**src/rtl/accel_mem_pkg.sv**
```systemverilog
// accel_mem_pkg: shared widths, requester IDs, key window and lock FSM encodings
package accel_mem_pkg;
    localparam int ADDR_W = 19;
    localparam int DATA_W = 19;
    localparam logic REQ_FFT = 1'b0;
    localparam logic REQ_CRYPTO = 1'b1;
    localparam logic [1:0] KEY_WIN = 2'b11;
    typedef enum logic {
        LK_IDLE   = 1'b0,
        LK_LOCKED = 1'b1
    } lock_state_e;
endpackage

```
**src/rtl/accel_rr_lock_arb.sv**
```systemverilog
// accel_rr_lock_arb: two-way round-robin arbiter with bounded burst lock
module accel_rr_lock_arb
    import accel_mem_pkg::*;
#(
    parameter int LOCK_MAX = 8
) (
    input  logic       clk,
    input  logic       rst,
    input  logic       cpu_active,
    input  logic [1:0] valid,
    input  logic [1:0] lock,
    output logic [1:0] grant
);
    localparam int LC_W = $clog2(LOCK_MAX + 1);
    lock_state_e state, state_n;
    logic ptr, ptr_n, owner, owner_n, win, any;
    logic [LC_W-1:0] lock_cnt, lock_cnt_n;

    always_comb begin
        win = (state == LK_LOCKED) ? owner : (valid[0] & valid[1]) ? ptr : valid[REQ_CRYPTO];
        any = !cpu_active && valid[win];
        grant = any ? (2'b01 << win) : 2'b00;
        state_n = state;
        ptr_n = ptr;
        owner_n = owner;
        lock_cnt_n = lock_cnt;
        // lock_cnt is 0 in IDLE, so the same bound covers entering and extending a lock
        if (any) begin
            if (lock[win] && int'(lock_cnt) + 1 < LOCK_MAX) begin
                state_n = LK_LOCKED;
                owner_n = win;
                lock_cnt_n = lock_cnt + 1'b1;
            end else begin
                state_n = LK_IDLE;
                ptr_n = ~win;
                lock_cnt_n = '0;
            end
        end else if (state == LK_LOCKED && !valid[owner]) begin
            state_n = LK_IDLE;
            ptr_n = ~owner;
            lock_cnt_n = '0;
        end
    end

    always_ff @(posedge clk or posedge rst) begin
        if (rst) begin
            state <= LK_IDLE;
            ptr <= REQ_FFT;
            owner <= REQ_FFT;
            lock_cnt <= '0;
        end else begin
            state <= state_n;
            ptr <= ptr_n;
            owner <= owner_n;
            lock_cnt <= lock_cnt_n;
        end
    end
endmodule

```
**src/rtl/accel_mem_responder.sv**
```systemverilog
// accel_mem_responder: shares the data-memory port between FFT and crypto units behind the MEM stage
module accel_mem_responder #(
    parameter int ADDR_W   = accel_mem_pkg::ADDR_W,
    parameter int DATA_W   = accel_mem_pkg::DATA_W,
    parameter int LOCK_MAX = 8,
    parameter int CNT_W    = 16
) (
    input  logic              clk,
    input  logic              rst,
    input  logic              cpu_active,
    input  logic              fft_req_valid,
    output logic              fft_req_ready,
    input  logic              fft_req_we,
    input  logic              fft_req_lock,
    input  logic [ADDR_W-1:0] fft_req_addr,
    input  logic [DATA_W-1:0] fft_req_wdata,
    output logic              fft_rsp_valid,
    output logic [DATA_W-1:0] fft_rsp_data,
    output logic              fft_rsp_err,
    input  logic              crypto_req_valid,
    output logic              crypto_req_ready,
    input  logic              crypto_req_we,
    input  logic              crypto_req_lock,
    input  logic [ADDR_W-1:0] crypto_req_addr,
    input  logic [DATA_W-1:0] crypto_req_wdata,
    output logic              crypto_rsp_valid,
    output logic [DATA_W-1:0] crypto_rsp_data,
    output logic              crypto_rsp_err,
    output logic              mem_en,
    output logic              mem_we,
    output logic [ADDR_W-1:0] mem_addr,
    output logic [DATA_W-1:0] mem_wdata,
    input  logic [DATA_W-1:0] mem_rdata,
    output logic [CNT_W-1:0]  fft_stall_cnt,
    output logic [CNT_W-1:0]  crypto_stall_cnt
);
    import accel_mem_pkg::*;
    logic [1:0] grant;
    logic sel, sel_we, key, acc;
    logic [ADDR_W-1:0] sel_addr;
    logic [DATA_W-1:0] sel_wdata;
    logic rsp_v, rsp_id, rsp_rd, rsp_err;

    accel_rr_lock_arb #(.LOCK_MAX(LOCK_MAX)) u_arb (
        .clk(clk),
        .rst(rst),
        .cpu_active(cpu_active),
        .valid({crypto_req_valid, fft_req_valid}),
        .lock({crypto_req_lock, fft_req_lock}),
        .grant(grant)
    );

    assign fft_req_ready = grant[REQ_FFT];
    assign crypto_req_ready = grant[REQ_CRYPTO];

    // key-window beats complete the handshake but never reach the memory
    always_comb begin
        sel = grant[REQ_CRYPTO];
        sel_we = sel ? crypto_req_we : fft_req_we;
        sel_addr = sel ? crypto_req_addr : fft_req_addr;
        sel_wdata = sel ? crypto_req_wdata : fft_req_wdata;
        key = sel_addr[ADDR_W-1 -: 2] == KEY_WIN;
        acc = |grant & ~key;
        mem_en = acc;
        mem_we = acc & sel_we;
        mem_addr = acc ? sel_addr : '0;
        mem_wdata = (acc & sel_we) ? sel_wdata : '0;
    end

    always_ff @(posedge clk or posedge rst) begin
        if (rst) begin
            rsp_v <= 1'b0;
            rsp_id <= REQ_FFT;
            rsp_rd <= 1'b0;
            rsp_err <= 1'b0;
        end else begin
            rsp_v <= |grant;
            rsp_id <= sel;
            rsp_rd <= acc & ~sel_we;
            rsp_err <= |grant & key;
        end
    end

    assign fft_rsp_valid = rsp_v & (rsp_id == REQ_FFT);
    assign crypto_rsp_valid = rsp_v & (rsp_id == REQ_CRYPTO);
    assign fft_rsp_err = fft_rsp_valid & rsp_err;
    assign crypto_rsp_err = crypto_rsp_valid & rsp_err;
    assign fft_rsp_data = (fft_rsp_valid & rsp_rd) ? mem_rdata : '0;
    assign crypto_rsp_data = (crypto_rsp_valid & rsp_rd) ? mem_rdata : '0;

    always_ff @(posedge clk or posedge rst) begin
        if (rst) begin
            fft_stall_cnt <= '0;
            crypto_stall_cnt <= '0;
        end else begin
            if (fft_req_valid & ~fft_req_ready & ~&fft_stall_cnt)
                fft_stall_cnt <= fft_stall_cnt + 1'b1;
            if (crypto_req_valid & ~crypto_req_ready & ~&crypto_stall_cnt)
                crypto_stall_cnt <= crypto_stall_cnt + 1'b1;
        end
    end
endmodule
```
**config.mk**
```make
export PLATFORM = ihp-sg13g2
export DESIGN_NAME = accel_mem_responder
export DESIGN_NICKNAME = d
export VERILOG_FILES = /design/src/rtl/accel_mem_pkg.sv /design/src/rtl/accel_rr_lock_arb.sv /design/src/rtl/accel_mem_responder.sv
export SDC_FILE = /design/constraint.sdc
export NUM_CORES = 1
export LEC_CHECK = 0
export BUFFER_PORTS_ARGS = -buffer_cell sg13g2_buf_2
export CAP_MARGIN = 15
export CORE_ASPECT_RATIO = 1.25
export CORE_MARGIN = 20
export CORE_UTILIZATION = 46
export DETAILED_ROUTE_END_ITERATION = 16
export PLACE_DENSITY = 0.91
export SETUP_SLACK_MARGIN = 0.5
export SKIP_CTS_REPAIR_TIMING = 1
export SLEW_MARGIN = 15
export SYNTH_ARGS = -nofsm -noshare
export SYNTH_HDL_FRONTEND = slang
export SYNTH_SLANG_ARGS = --single-unit
export TNS_END_PERCENT = 10
```
**constraint.sdc**
```tcl
create_clock -name clk -period 1.4 [get_ports clk]
set_input_delay 0.07 -clock clk [delete_from_list [all_inputs] [get_ports clk]]
set_output_delay 0.07 -clock clk [all_outputs]
set_load 0.02 [all_outputs]
```
# After elaboration in Yosys (flattened, before gate mapping)
# Cells that the tools add are included.
# totals
latch_bits	0
input_bits	104
romBits	0
wordCells	80
mem_count	0
ff_bits	43
out_inout_bits	116
ram_bits	0
# classes
multipliers	0
magnitude_cmp	3
bitwise_logic	22
muxes	25
shift	1
n_reduce_logical	13
n_eq_ne	2
div_mod_pow	0
add_sub_neg	4
# op_table
cell	count
19-bit 2-to-1 mux	6
16-bit by 1-bit adder with 16-bit output, second input constant	2
32-bit by 5-bit < comparator with 1-bit output, second input constant	1
16-bit AND reduction	2
1-bit bitwise AND	15
1-bit 2-to-1 mux	15
4-bit 2-to-1 mux	3
1-bit inverter	7
4-bit by 1-bit adder with 5-bit output, second input constant	1
4-bit by 1-bit adder with 4-bit output, second input constant	1
1-bit zero test	4
1-bit by 2-bit < comparator with 1-bit output, second input constant	2
2-bit AND reduction	2
1-bit logical AND	3
2-bit equality test, second input constant	1
2-bit 2-to-1 mux	1
2-bit inequality test, second input constant	1
2-bit nonzero test	1
2-bit OR reduction	1
1-bit by 1-bit left shift with 2-bit output, first input constant	1

# Logic depth before layout (Yosys ltp)
# Gate-level depths: netlist of run 1.
# logic_depth
word_depth	13
depth_mapped	10

# By module
# A second synthesis of run 1 with hierarchy kept.
# unflattened
cells_unflattened	399
area_unflattened_um2	5330.6
# modules_own_cells
module	cells_per_inst	instances	area_per_inst_um2
accel_mem_responder	356	1	4677.5
accel_rr_lock_arb	43	1	653.1

# Least setup slack after synthesis of run 1
# OpenSTA, ideal clock, no wires.
# synth_timing
kind	register -> register
startpoint	register crypto_stall_cnt[10]
endpoint	register crypto_stall_cnt[0]
t_required_ns	1.273
path_stages_with_launch	7
slack_ns	0.209
arrival_ns	1.064
setup_ns	0.127
synth_period_minus_slack_ns	1.191
n_path_buf	1
cell_sequence	dfrbpq_1 > and4_2 > and4_1 > buf_8 > nand4_1 > and2_1 > xor2_1
# synth_between
elab_chain_cells	3
# synth_rtl
element	line	rtl
start, declared	accel_mem_responder.sv:35	output logic [CNT_W-1:0] crypto_stall_cnt
start signal, assigned	accel_mem_responder.sv:99	crypto_stall_cnt <= crypto_stall_cnt + 1'b1;
16-bit AND reduction	accel_mem_responder.sv:98	if (crypto_req_valid & ~crypto_req_ready & ~&crypto_stall_cnt)
1-bit zero test	accel_mem_responder.sv:98	
1-bit bitwise AND	accel_mem_responder.sv:98	
# Every way passes these cells.
# A chain may end at the register's enable or synchronous reset.

# Worst setup path after layout of run 1
# layout_timing
startpoint	register u_arb.owner
endpoint	output mem_wdata[3]
# layout_between
elab_chain_cells	11
word_cells_on_any_way	15
cone_classes	eq/ne (1); shift (1); mux (8); bitwise (3); reduce/logical (2)
# layout_rtl
element	line	rtl
start, declared	accel_rr_lock_arb.sv:16	logic ptr, ptr_n, owner, owner_n, win, any;
start signal, assigned	accel_rr_lock_arb.sv:54	owner <= owner_n;
1-bit 2-to-1 mux (*)	accel_rr_lock_arb.sv:20	win = (state == LK_LOCKED) ? owner : (valid[0] & valid[1]) ? ptr : valid[REQ_CRYPTO];
1-bit 2-to-1 mux (implied by the code) (2 in series)	accel_rr_lock_arb.sv:21	any = !cpu_active && valid[win];
1-bit logical AND	accel_rr_lock_arb.sv:21	
2-bit 2-to-1 mux (*)	accel_rr_lock_arb.sv:22	grant = any ? (2'b01 << win) : 2'b00;
19-bit 2-to-1 mux	accel_mem_responder.sv:60	sel_addr = sel ? crypto_req_addr : fft_req_addr;
2-bit equality test	accel_mem_responder.sv:62	key = sel_addr[ADDR_W-1 -: 2] == KEY_WIN;
1-bit inverter	accel_mem_responder.sv:63	acc = |grant & ~key;
1-bit bitwise AND	accel_mem_responder.sv:63	
1-bit bitwise AND	accel_mem_responder.sv:67	mem_wdata = (acc & sel_we) ? sel_wdata : '0;
19-bit 2-to-1 mux (*)	accel_mem_responder.sv:67	
end, declared	accel_mem_responder.sv:32	output logic [DATA_W-1:0] mem_wdata,
# Every way passes the cells marked *; elsewhere a longest branch is shown, timed or not. The select of a mux whose other input is x is not followed.

==> flow_summary.json, run 1 <==
{
  "status": "finished, violations left",
  "failed_checks": "setup timing",
  "numPlacedInstances": 642,
  "power.share.sequential": 0.529,
  "gr-total-overflow": 0,
  "synth.lib_cells_used.distinct": 35,
  "intPower_mw": 2.91,
  "port_buffers": 219,
  "metal2_length_um": 9290,
  "post-route-min-period_ps": 1420,
  "timing.max_cap.violations": 0,
  "final_cell_mix": "sg13g2_buf_2 (193), sg13g2_nand3_1 (85), sg13g2_buf_8 (56)",
  "initial_core_util": 0.479,
  "reg_clk_slew_reported_paths_ps": 40,
  "synthesis.nets": 517,
  "power.leakage_nw": 288,
  "dominantRegCellSynth": "sg13g2_dfrbpq_1",
  "grt_pass1_vias": 3622,
  "timing.critical_path.required_ps": 1330,
  "maxSlewViolCount": 0,
  "post-synth-top-area-cell": "sg13g2_dfrbpq_1",
  "gp_congestion": 0.669,
  "die_width_um": 140,
  "via_count": 3954,
  "postSynthAreaPerCell_um2": 14.0,
  "nets": 778,
  "endpoint_kind": "output port",
  "swShare": 0.287,
  "metal3RoutedLength_um": 9420,
  "syn_area_mm2": 0.00578,
  "report.final.hold_viol_count": 0,
  "final-instance-count-excl-fill": 679,
  "period_share": 1.01,
  "tritoncts.num_buffers": 9,
  "place_worst_setup_slack_ps": 14.1,
  "num_tap_cells": 0,
  "wl_metal4_um": 714,
  "die_h_um": 165,
  "dr.first_iter.drc_count": 304,
  "vdd_ir_drop_max_mv": 3.73,
  "worstPathArrival_ps": 1350,
  "finClkSkew_ps": 4.13,
  "worstSetupStartpointType": "register",
  "worst_slew_margin_relative_to_its_limit": 0.884,
  "fp-row-count": 32,
  "hpwlAfterDp_um": 14800,
  "final-setup-viol-count": 4,
  "cts.htree.levels": 3,
  "grt_setup_unrepaired": "true",
  "drt-wirelength-per-cell_um": 28.6,
  "detailedRoute.firstPassIterationCount": 4,
  "cts_num_sinks": 42,
  "root_buffer": "sg13g2_buf_4",
  "clockBufferDepth": 2,
  "grt_start_max_net_pins": 9,
  "die-area_mm2": 0.0232,
  "yosys_register_bits": 42,
  "timing.hold.worst.class": "primary input to register",
  "drt-vias-per-instance": 5.82,
  "top_flop_regs": "crypto_stall_cnt: 16 flops, fft_stall_cnt: 16 flops, u_arb.lock_cnt: 3 flops",
  "synth.area.top_cells": "sg13g2_dfrbpq_1 (36%), sg13g2_nand3_1 (13%), sg13g2_and2_1 (8.0%), sg13g2_nand2_1 (7.5%), sg13g2_buf_8 (4.1%)",
  "share_clk_of_total_power": 0.133,
  "grt_first_pass_wirelength_um": 25200,
  "worst-path-max-fanout": 4,
  "antenna_cells_inserted": 0,
  "post-route-drc-count": 0,
  "wl_um": 19400,
  "post-route-worst-setup-slack_ps": -16.9,
  "max_slew.worst_pin.slew_ps": 291,
  "critical_path_class": "register to output port",
  "dpl_cell_area_mm2": 0.00769,
  "area_growth_syn_to_layout_pct": 57.0,
  "drtAntennaViolNets": 0,
  "finalInstanceArea_mm2": 0.00908,
  "synth-seq-area-share": 0.356,
  "initial_antenna_violation_count": 0,
  "share_comb_of_total_power": 0.338,
  "postSynthCellCount": 413,
  "final_layout_size_suffix_gt1_frac": 0.480,
  "cts_tree": "done",
  "netSwitchingPower_mw": 1.17,
  "global_route.usage.total": 0.0982,
  "core_area_mm2": 0.0121,
  "number_of_max_fanout_violations_in_the_final_report": 0,
  "ioPinCount": 220,
  "cellPowerDensity_mw_per_mm2": 449,
  "synth_top_area_share": 0.356,
  "worst_skew_late_latency_ps": 230,
  "yosys_warnings": 1,
  "max_clock_freq_ghz": 0.706,
  "final_common_cell": "sg13g2_buf_2",
  "tns_ps": -24.6
}
worst max-delay path, cell delays in order, from the launching register on:
cell and delay, ps:
sg13g2_dfrbpq_2 200, sg13g2_mux2_1 160, sg13g2_nor2_2 70, sg13g2_buf_1 80
sg13g2_nor3_2 150, sg13g2_buf_1 150, sg13g2_nand3_1 110, sg13g2_nand2_1 70
sg13g2_buf_2 120
layer usage:
layer | vias to the layer above | GRT usage | part of all wire
Metal2 | 1851 | 0.228 | 0.48
Metal4 | 2 | 0.000620 | 0.037
Metal1 | 1961 | - | -
Metal3 | 140 | 0.171 | 0.48
Metal5 | - | 0 | 0.00015
cell usage after synthesis, types with 2 or more instances:
library cell,instances
sg13g2_nor2b_1,4
sg13g2_a21o_1,7
sg13g2_nor3_1,6
sg13g2_buf_8,10
sg13g2_a22oi_1,5
sg13g2_nand2_1,60
sg13g2_and4_1,4
sg13g2_nor4_2,2
sg13g2_nand3_1,85
sg13g2_nor2_1,10
sg13g2_a21oi_1,15
sg13g2_and2_1,51
sg13g2_or2_1,2
sg13g2_mux2_1,10
sg13g2_buf_1,5
sg13g2_xnor2_1,11
sg13g2_nor3_2,4
sg13g2_buf_2,11
sg13g2_buf_4,6
sg13g2_dfrbpq_1,42
sg13g2_nand3b_1,5
sg13g2_nand2b_1,7
sg13g2_inv_1,16
sg13g2_xor2_1,4
sg13g2_and3_1,5
sg13g2_nand4_1,7
sg13g2_nor2_2,2
sg13g2_inv_2,3
sg13g2_o21ai_1,6
sg13g2_a21oi_2,3
power groups by stage:
stage,Sequential [mW],Combinational [mW],Clock (mW)
final,2.16,1.38,0.544
after global routing,2.18,1.47,0.604
after CTS,2.14,1.14,0.556
after detailed placement,2.16,1.13,0
after global placement,2.14,1.09,0
after floorplan,2.22,0.664,0
layout make-up:
| type | count | area (µm²) |
|---|---|---|
| Inverter | 20 | 123 |
| Fill cell | 507 | 3000 |
| Multi-Input combinational cell | 319 | 3260 |
| Timing Repair Buffer | 282 | 3440 |
| Clock inverter | 6 | 32.7 |
| Clock buffer | 10 | 138 |
| Sequential cell | 42 | 2090 |
kinds of logic (layout without fill, tap and decap cells):
kind of cell              count (synthesis)  after routing  share of synthesized area
buffers and inverters                    52            318                      0.100
muxes                                    11             11                     0.0348
and+or+nand+nor                         257            257                      0.406
xor gates and xnor gates                 15             15                     0.0377
DFF                                      42             42                      0.356
AOI/OAI and AO/OA                        36             36                     0.0652
through the flow:
stage               utilization  power (mW)  hold slack (ps)
floorplan                     -        2.88              169
global placement          0.637        3.24              262
detailed placement        0.637        3.29              264
CTS                       0.651        3.83             38.0
global route              0.752        4.25             51.8
finish                    0.752        4.08             62.6
final timing paths:
path	start	slack, ps	cells past startpoint	to
max	u_arb.owner$_DFFE_PP0P_	-20	8	mem_wdata[3]
min	cpu_active	60	3	u_arb.state$_DFFE_PP0P_
max reg2reg	u_arb.ptr$_DFFE_PP0P_	120	6	fft_stall_cnt[13]$_DFFE_PP0P_
min reg2reg	crypto_stall_cnt[12]$_DFFE_PP0P_	290	1	crypto_stall_cnt[12]$_DFFE_PP0P_
max in group asynchronous	rst	860	4	crypto_stall_cnt[11]$_DFFE_PP0P_
min in group asynchronous	rst	140	2	fft_stall_cnt[13]$_DFFE_PP0P_
Power figures use the tool's default switching activity.
==> run 2, diff against run 1 <==
--- a/config.mk
+++ b/config.mk
@@ -5,7 +5,8 @@
 export SDC_FILE = /design/constraint.sdc
 export NUM_CORES = 1
 export LEC_CHECK = 0
-export BUFFER_PORTS_ARGS = -buffer_cell sg13g2_buf_2
+export ABC_CLOCK_PERIOD_IN_PS = 1400
+export BUFFER_PORTS_ARGS = -buffer_cell sg13g2_buf_4
 export CAP_MARGIN = 15
 export CORE_ASPECT_RATIO = 1.25
 export CORE_MARGIN = 20
==> run 2 against run 1 <==
The run still ends with setup timing unresolved. First-iteration DRC count shrank 50%. Final cell count shrank 0.74%. Largest power group unchanged. Sequential share of layout area is 1.9 points lower. Utilization is 7.0 points higher. Wire length up 2.6%. Flip-flop and latch count stayed put. Cell area is 9.4% higher. Power rose by 4.0%.
==> flow_summary.json, run 2 (synthesis gave the netlist of run 1 again) <==
{
  "post-route-worst-setup-slack_ps": -19.2,
  "power.leakage_nw": 264,
  "die_h_um": 165,
  "initial_antenna_violation_count": 0,
  "drt-wirelength-per-cell_um": 29.6,
  "critical_path.most_common_cell": "sg13g2_buf_1",
  "grt_setup_unrepaired": "true",
  "core_area_mm2": 0.0121,
  "wl_um": 19900,
  "die-area_mm2": 0.0232,
  "metal2_length_um": 9710,
  "timing.hold.worst.class": "primary input to register",
  "critical_path_class": "register to output port",
  "global_route.usage.total": 0.105,
  "cellPowerDensity_mw_per_mm2": 427,
  "post-route-drc-count": 0,
  "cts_tree": "done",
  "worstPathArrival_ps": 1350,
  "wl_metal4_um": 653,
  "fillers": 424,
  "gr-total-overflow": 0,
  "status": "finished, violations left",
  "maxSlewViolCount": 0,
  "drtAntennaViolNets": 0,
  "finClkSkew_ps": 2.97,
  "r2r_cells": 7,
  "ioPinCount": 220,
  "top_flop_regs": "crypto_stall_cnt: 16 flops, fft_stall_cnt: 16 flops, u_arb.lock_cnt: 3 flops",
  "timing.max_cap.violations": 0,
  "clockBufferDepth": 2,
  "timing.critical_path.required_ps": 1330,
  "worstSetupStartpointType": "register",
  "reg_clk_slew_reported_paths_ps": 50,
  "cp.buffers_inverters": 4,
  "maxUsedRoutingLayer": "Metal4",
  "area_growth_syn_to_layout_pct": 71.7,
  "initial_core_util": 0.479,
  "cts_num_sinks": 42,
  "fp-row-count": 32,
  "report.final.hold_viol_count": 0,
  "crit_family": "buffers and inverters",
  "vdd_ir_drop_max_mv": 4.22,
  "period_share": 1.01,
  "nets": 773,
  "number_of_max_fanout_violations_in_the_final_report": 0,
  "failed_checks": "setup timing",
  "detailedRoute.firstPassIterationCount": 4,
  "cts.htree.levels": 3,
  "total_power_mw": 4.24,
  "grt_first_pass_wirelength_um": 26600,
  "hold_depth": 3,
  "grt_start_max_net_pins": 9,
  "drt-vias-per-instance": 5.73,
  "critPathSlowestCell": "sg13g2_dfrbpq_2",
  "max_slew.worst_pin.slew_ps": 537,
  "dr.first_iter.drc_count": 151,
  "metal3RoutedLength_um": 9580,
  "worst-path-max-fanout": 6,
  "max_clock_freq_ghz": 0.705,
  "port_buffers": 219,
  "endpoint_kind": "output port",
  "root_buffer": "sg13g2_buf_4",
  "gp_congestion": 0.645,
  "final_layout_size_suffix_gt1_frac": 0.493,
  "final_cell_mix": "sg13g2_buf_4 (198), sg13g2_nand3_1 (85), sg13g2_buf_8 (50)",
  "antenna_cells_inserted": 0,
  "worst_skew_late_latency_ps": 230,
  "final_common_cell": "sg13g2_buf_4",
  "num_tap_cells": 0,
  "final-setup-viol-count": 3,
  "die_width_um": 140,
  "hpwlAfterDp_um": 15700,
  "crit_cells": 9,
  "post-route-min-period_ps": 1420,
  "grt_pass1_vias": 3674,
  "tritoncts.num_buffers": 9,
  "critical_path.max_stage_delay_ps": 220,
  "holdWs_ps": 44.1,
  "via_count": 3860,
  "crit_path_cell_trace": "mux2_1 > nor2_2 > nor3_2 > buf_8 > buf_1 > buf_1 > nand3_1 > nand2_1 > buf_4",
  "worst_slew_margin_relative_to_its_limit": 0.786
}
==> run 2: worst paths after layout <==
check / start / endpoint / slack, ps
min in group asynchronous: rst / u_arb.lock_cnt[0]$_DFFE_PP0P_ / 150
max reg2reg: u_arb.ptr$_DFFE_PP0P_ / fft_stall_cnt[13]$_DFFE_PP0P_ / 70
max in group asynchronous: rst / crypto_stall_cnt[9]$_DFFE_PP0P_ / 820
max: u_arb.owner$_DFFE_PP0P_ / mem_addr[10] / -20
min reg2reg: crypto_stall_cnt[12]$_DFFE_PP0P_ / crypto_stall_cnt[12]$_DFFE_PP0P_ / 290
min: cpu_active / u_arb.state$_DFFE_PP0P_ / 40
==> run 2: layout make-up <==
cell class | instances | area [µm²] | share of cell area
repair buffers | 277 | 4260 | 0.429
flip-flops and latches | 42 | 2090 | 0.211
inverters | 20 | 123 | 0.0124
multi-input cells | 319 | 3280 | 0.331
clock inverters | 6 | 32.7 | 0.00329
clock buffers | 10 | 138 | 0.0139
==> run 2: report_power, final <==
group	switching, mW	internal, mW	total (mW)
sequential	0.186	1.98	2.17
clock	0.282	0.257	0.540
combinational	0.707	0.829	1.54
==> run 2: worst reg2reg max path, stage by stage, from the launching register on <==
cell and delay [ps]:
sg13g2_dfrbpq_2 200, sg13g2_buf_1 90, sg13g2_buf_1 80, sg13g2_nand3b_1 120, sg13g2_a21o_2 200, sg13g2_or4_1 260, sg13g2_nor3_2 120, sg13g2_mux2_1 170
==> run 2: per-stage QoR <==
step / instances / instance area [µm²] / setup WS, ps / util / TNS, ps
4_1_cts: 655 / 9020 / -268 / 0.747 / -5260
2_1_floorplan: 413 / 5830 / 279 / - / 0
5_1_grt: 674 / 9930 / -107 / 0.822 / -2090
3_5_place_dp: 639 / 8850 / -8.65 / 0.733 / -17.9
3_3_place_gp: 639 / 8850 / 96.5 / 0.733 / 0
6_report: 674 / 9930 / -19.2 / 0.822 / -24.1
==> run 2: routing by layer <==
metal / up-vias / global-route usage
Metal2: 1780 / 0.247
Metal3: 134 / 0.181
Metal4: 0 / 0.000620
Metal5: - / 0
Metal1: 1946 / -
==> run 3, diff against run 2 <==
--- a/config.mk
+++ b/config.mk
@@ -5,6 +5,7 @@
 export SDC_FILE = /design/constraint.sdc
 export NUM_CORES = 1
 export LEC_CHECK = 0
+export ABC_AREA = 1
 export ABC_CLOCK_PERIOD_IN_PS = 1400
 export BUFFER_PORTS_ARGS = -buffer_cell sg13g2_buf_4
 export CAP_MARGIN = 15
@@ -12,7 +13,7 @@
 export CORE_MARGIN = 20
 export CORE_UTILIZATION = 46
 export DETAILED_ROUTE_END_ITERATION = 16
-export PLACE_DENSITY = 0.91
+export PLACE_DENSITY = 0.92
 export SETUP_SLACK_MARGIN = 0.5
 export SKIP_CTS_REPAIR_TIMING = 1
 export SLEW_MARGIN = 15
==> run 3 against run 2 <==
The flow still finishes with violations (setup timing). Critical endpoint is now crypto_stall_cnt[8]$_DFFE_PP0P_. Power is 17% higher. Sequential share of layout area shrank 1.9 points. Clock skew is 7.2 ps higher. Setup slack lost 340 ps. Clock power rose by 3.9%. Synthesized cell count grew 16%. Global-route usage up 1.1 points. Critical path depth grew 2. Count of clock-buffer cells in the layout fell by 1. Cell area is 9.4% higher. Die area down 1.2%.
==> flow_summary.json, run 3 <==
{
  "fp-row-count": 32,
  "critical_path.most_common_cell": "sg13g2_nor3_2",
  "global_route.usage.total": 0.116,
  "final_cell_mix": "sg13g2_buf_4 (180), sg13g2_nand2_1 (117), sg13g2_buf_8 (71)",
  "final-instance-count-excl-fill": 787,
  "die_width_um": 139,
  "postSynthCellCount": 481,
  "via_count": 4671,
  "post-synth-top-area-cell": "sg13g2_dfrbpq_1",
  "synth.cells.most_frequent": "sg13g2_nand2_1 (137), sg13g2_nor2_1 (64), sg13g2_inv_1 (57)",
  "critical_path.max_stage_delay_ps": 230,
  "initial_antenna_violation_count": 0,
  "initial_core_util": 0.476,
  "worst_slew_margin_relative_to_its_limit": 0.906,
  "core_area_mm2": 0.0120,
  "finClkSkew_ps": 10.2,
  "failed_checks": "setup timing",
  "area_growth_syn_to_layout_pct": 90.8,
  "max_slew.worst_pin.slew_ps": 236,
  "synth.most_common_cell": "sg13g2_nand2_1",
  "grt_setup_unrepaired": "true",
  "timing.max_cap.violations": 0,
  "gr-total-overflow": 0,
  "final_common_cell": "sg13g2_buf_4",
  "ioPinCount": 220,
  "worstPathArrival_ps": 1870,
  "drtAntennaViolNets": 0,
  "dominantRegCellSynth": "sg13g2_dfrbpq_1",
  "dr.first_iter.drc_count": 392,
  "numPlacedInstances": 769,
  "status": "finished, violations left",
  "cellPowerDensity_mw_per_mm2": 457,
  "tritoncts.num_buffers": 9,
  "die_h_um": 164,
  "yosys_warnings": 1,
  "root_buffer": "sg13g2_buf_4",
  "num_tap_cells": 0,
  "synth.area.top_cells": "sg13g2_dfrbpq_1 (36%), sg13g2_nand2_1 (17%), sg13g2_nor2_1 (8.2%), sg13g2_a21oi_1 (7.8%), sg13g2_nand3_1 (7.8%)",
  "yosys_register_bits": 42,
  "synth_top_area_share": 0.362,
  "nets": 887,
  "drt-wirelength-per-cell_um": 31.1,
  "antenna_cells_inserted": 0,
  "critPathSlowestCell": "sg13g2_nand4_1",
  "final_core_utilization": 0.908,
  "top_flop_regs": "crypto_stall_cnt: 16 flops, fft_stall_cnt: 16 flops, u_arb.lock_cnt: 3 flops",
  "postSynthAreaPerCell_um2": 11.8,
  "vdd_ir_drop_max_mv": 8.53,
  "critical_path_class": "register to register",
  "synth-seq-area-share": 0.362,
  "number_of_max_fanout_violations_in_the_final_report": 0,
  "detailedRoute.firstPassIterationCount": 4,
  "timing.hold.worst.class": "primary input to register",
  "gp_congestion": 0.656,
  "die-area_mm2": 0.0229,
  "port_buffers": 219,
  "metal3RoutedLength_um": 10900,
  "post-route-min-period_ps": 1760,
  "cts.htree.levels": 3,
  "reg_clk_slew_reported_paths_ps": 50,
  "period_share": 1.26,
  "grt_first_pass_wirelength_um": 29100,
  "synth.lib_cells_used.distinct": 23,
  "wl_um": 24500,
  "timing.critical_path.required_ps": 1510,
  "cts_num_sinks": 42,
  "wl_metal4_um": 1720,
  "max_clock_freq_ghz": 0.567,
  "r2r_setup_slack_ps": -360,
  "syn_area_mm2": 0.00569,
  "worst_skew_late_latency_ps": 240,
  "hpwlAfterDp_um": 17000,
  "grt_pass1_vias": 4027,
  "clockBufferDepth": 2,
  "cts_tree": "done",
  "metal2_length_um": 11800,
  "synthesis.nets": 585,
  "power.leakage_nw": 226,
  "post-route-drc-count": 0,
  "report.final.hold_viol_count": 0,
  "grt_start_max_net_pins": 9,
  "drt-vias-per-instance": 5.94,
  "post-route-worst-setup-slack_ps": -362,
  "final-setup-viol-count": 72,
  "worst-path-max-fanout": 8,
  "final_layout_size_suffix_gt1_frac": 0.520,
  "maxSlewViolCount": 0,
  "crit_path_cell_trace": "nand2_2 > nor3_2 > nand4_1 > nor3_2 > nand4_1 > buf_2 > nor3_2 > nand3_1 > buf_4 > nand3_1 > nand2_1",
  "endpoint_kind": "register",
  "worstSetupStartpointType": "register"
}
-- run 3: cell types whose count changed after synthesis, moves of 10 or more --
| cell | change |
|---|---|
| sg13g2_mux2_1 | -10 |
| sg13g2_and2_1 | -50 |
| sg13g2_buf_1 | +12 |
| sg13g2_nand2_1 | +77 |
| sg13g2_a21oi_1 | +34 |
| sg13g2_inv_1 | +41 |
| sg13g2_nand3_1 | -36 |
| sg13g2_nor2_1 | +54 |
-- run 3: worst max-delay path: cells and delay by family, from the launching register on --
family | cells | cell delay [ps]
buf+inv | 2 | 290
flops | 1 | 200
simple gates | 9 | 1150
-- run 3: per-stage QoR --
step / area, µm² / hold WS, ps / total power, mW / setup TNS, ps / setup WS (ps)
5_1_grt: 10900 / 118 / 5.15 / -27540 / -453
6_report: 10900 / 135 / 4.96 / -19220 / -362
3_3_place_gp: 9510 / 286 / 3.83 / -980 / -65.7
2_1_floorplan: 5740 / 227 / 2.93 / -14120 / -283
4_1_cts: 9680 / 109 / 4.44 / -16370 / -382
3_5_place_dp: 9510 / 289 / 3.91 / -4850 / -122
-- run 3: routing by layer --
layer,GRT usage,part of all wire
Metal2,0.293,0.48
Metal5,0,0.00020
Metal4,0.000417,0.070
Metal3,0.184,0.45
-- run 3: cell type report --
type | count | area (µm²)
fillers | 286 | 1100
clock buffers | 9 | 131
flip-flops and latches | 42 | 2080
repair buffers | 319 | 4830
inverters | 57 | 328
clock inverters | 6 | 32.7
multi-input cells | 354 | 3460
-- run 3: kinds of logic after synthesis --
kind of cell | Yosys count | synth area share
and+or+nand+nor | 278 | 0.389
AOI/OAI and AO/OA | 58 | 0.0925
DFF | 42 | 0.362
xor gates and xnor gates | 18 | 0.0459
buffers and inverters | 85 | 0.111
-- run 3: worst paths after layout --
path,startpoint,end,cells after the start
worst max-delay path,crypto_stall_cnt[0]$_DFFE_PP0P_,crypto_stall_cnt[8]$_DFFE_PP0P_,11
worst min register to register,fft_stall_cnt[14]$_DFFE_PP0P_,fft_stall_cnt[14]$_DFFE_PP0P_,2
max in group asynchronous,rst,crypto_stall_cnt[15]$_DFFE_PP0P_,4
worst max register to register,crypto_stall_cnt[0]$_DFFE_PP0P_,crypto_stall_cnt[8]$_DFFE_PP0P_,11
min in group asynchronous,rst,rsp_v$_DFF_PP0_,2
worst min-delay path,cpu_active,rsp_err$_DFF_PP0_,5
-- run 3: where the power goes --
part,total (mW),internal [mW],switching (mW)
combinational,2.37,1.13,1.24
sequential,2.04,1.93,0.103
clock,0.561,0.250,0.312
total,4.96,3.31,1.65
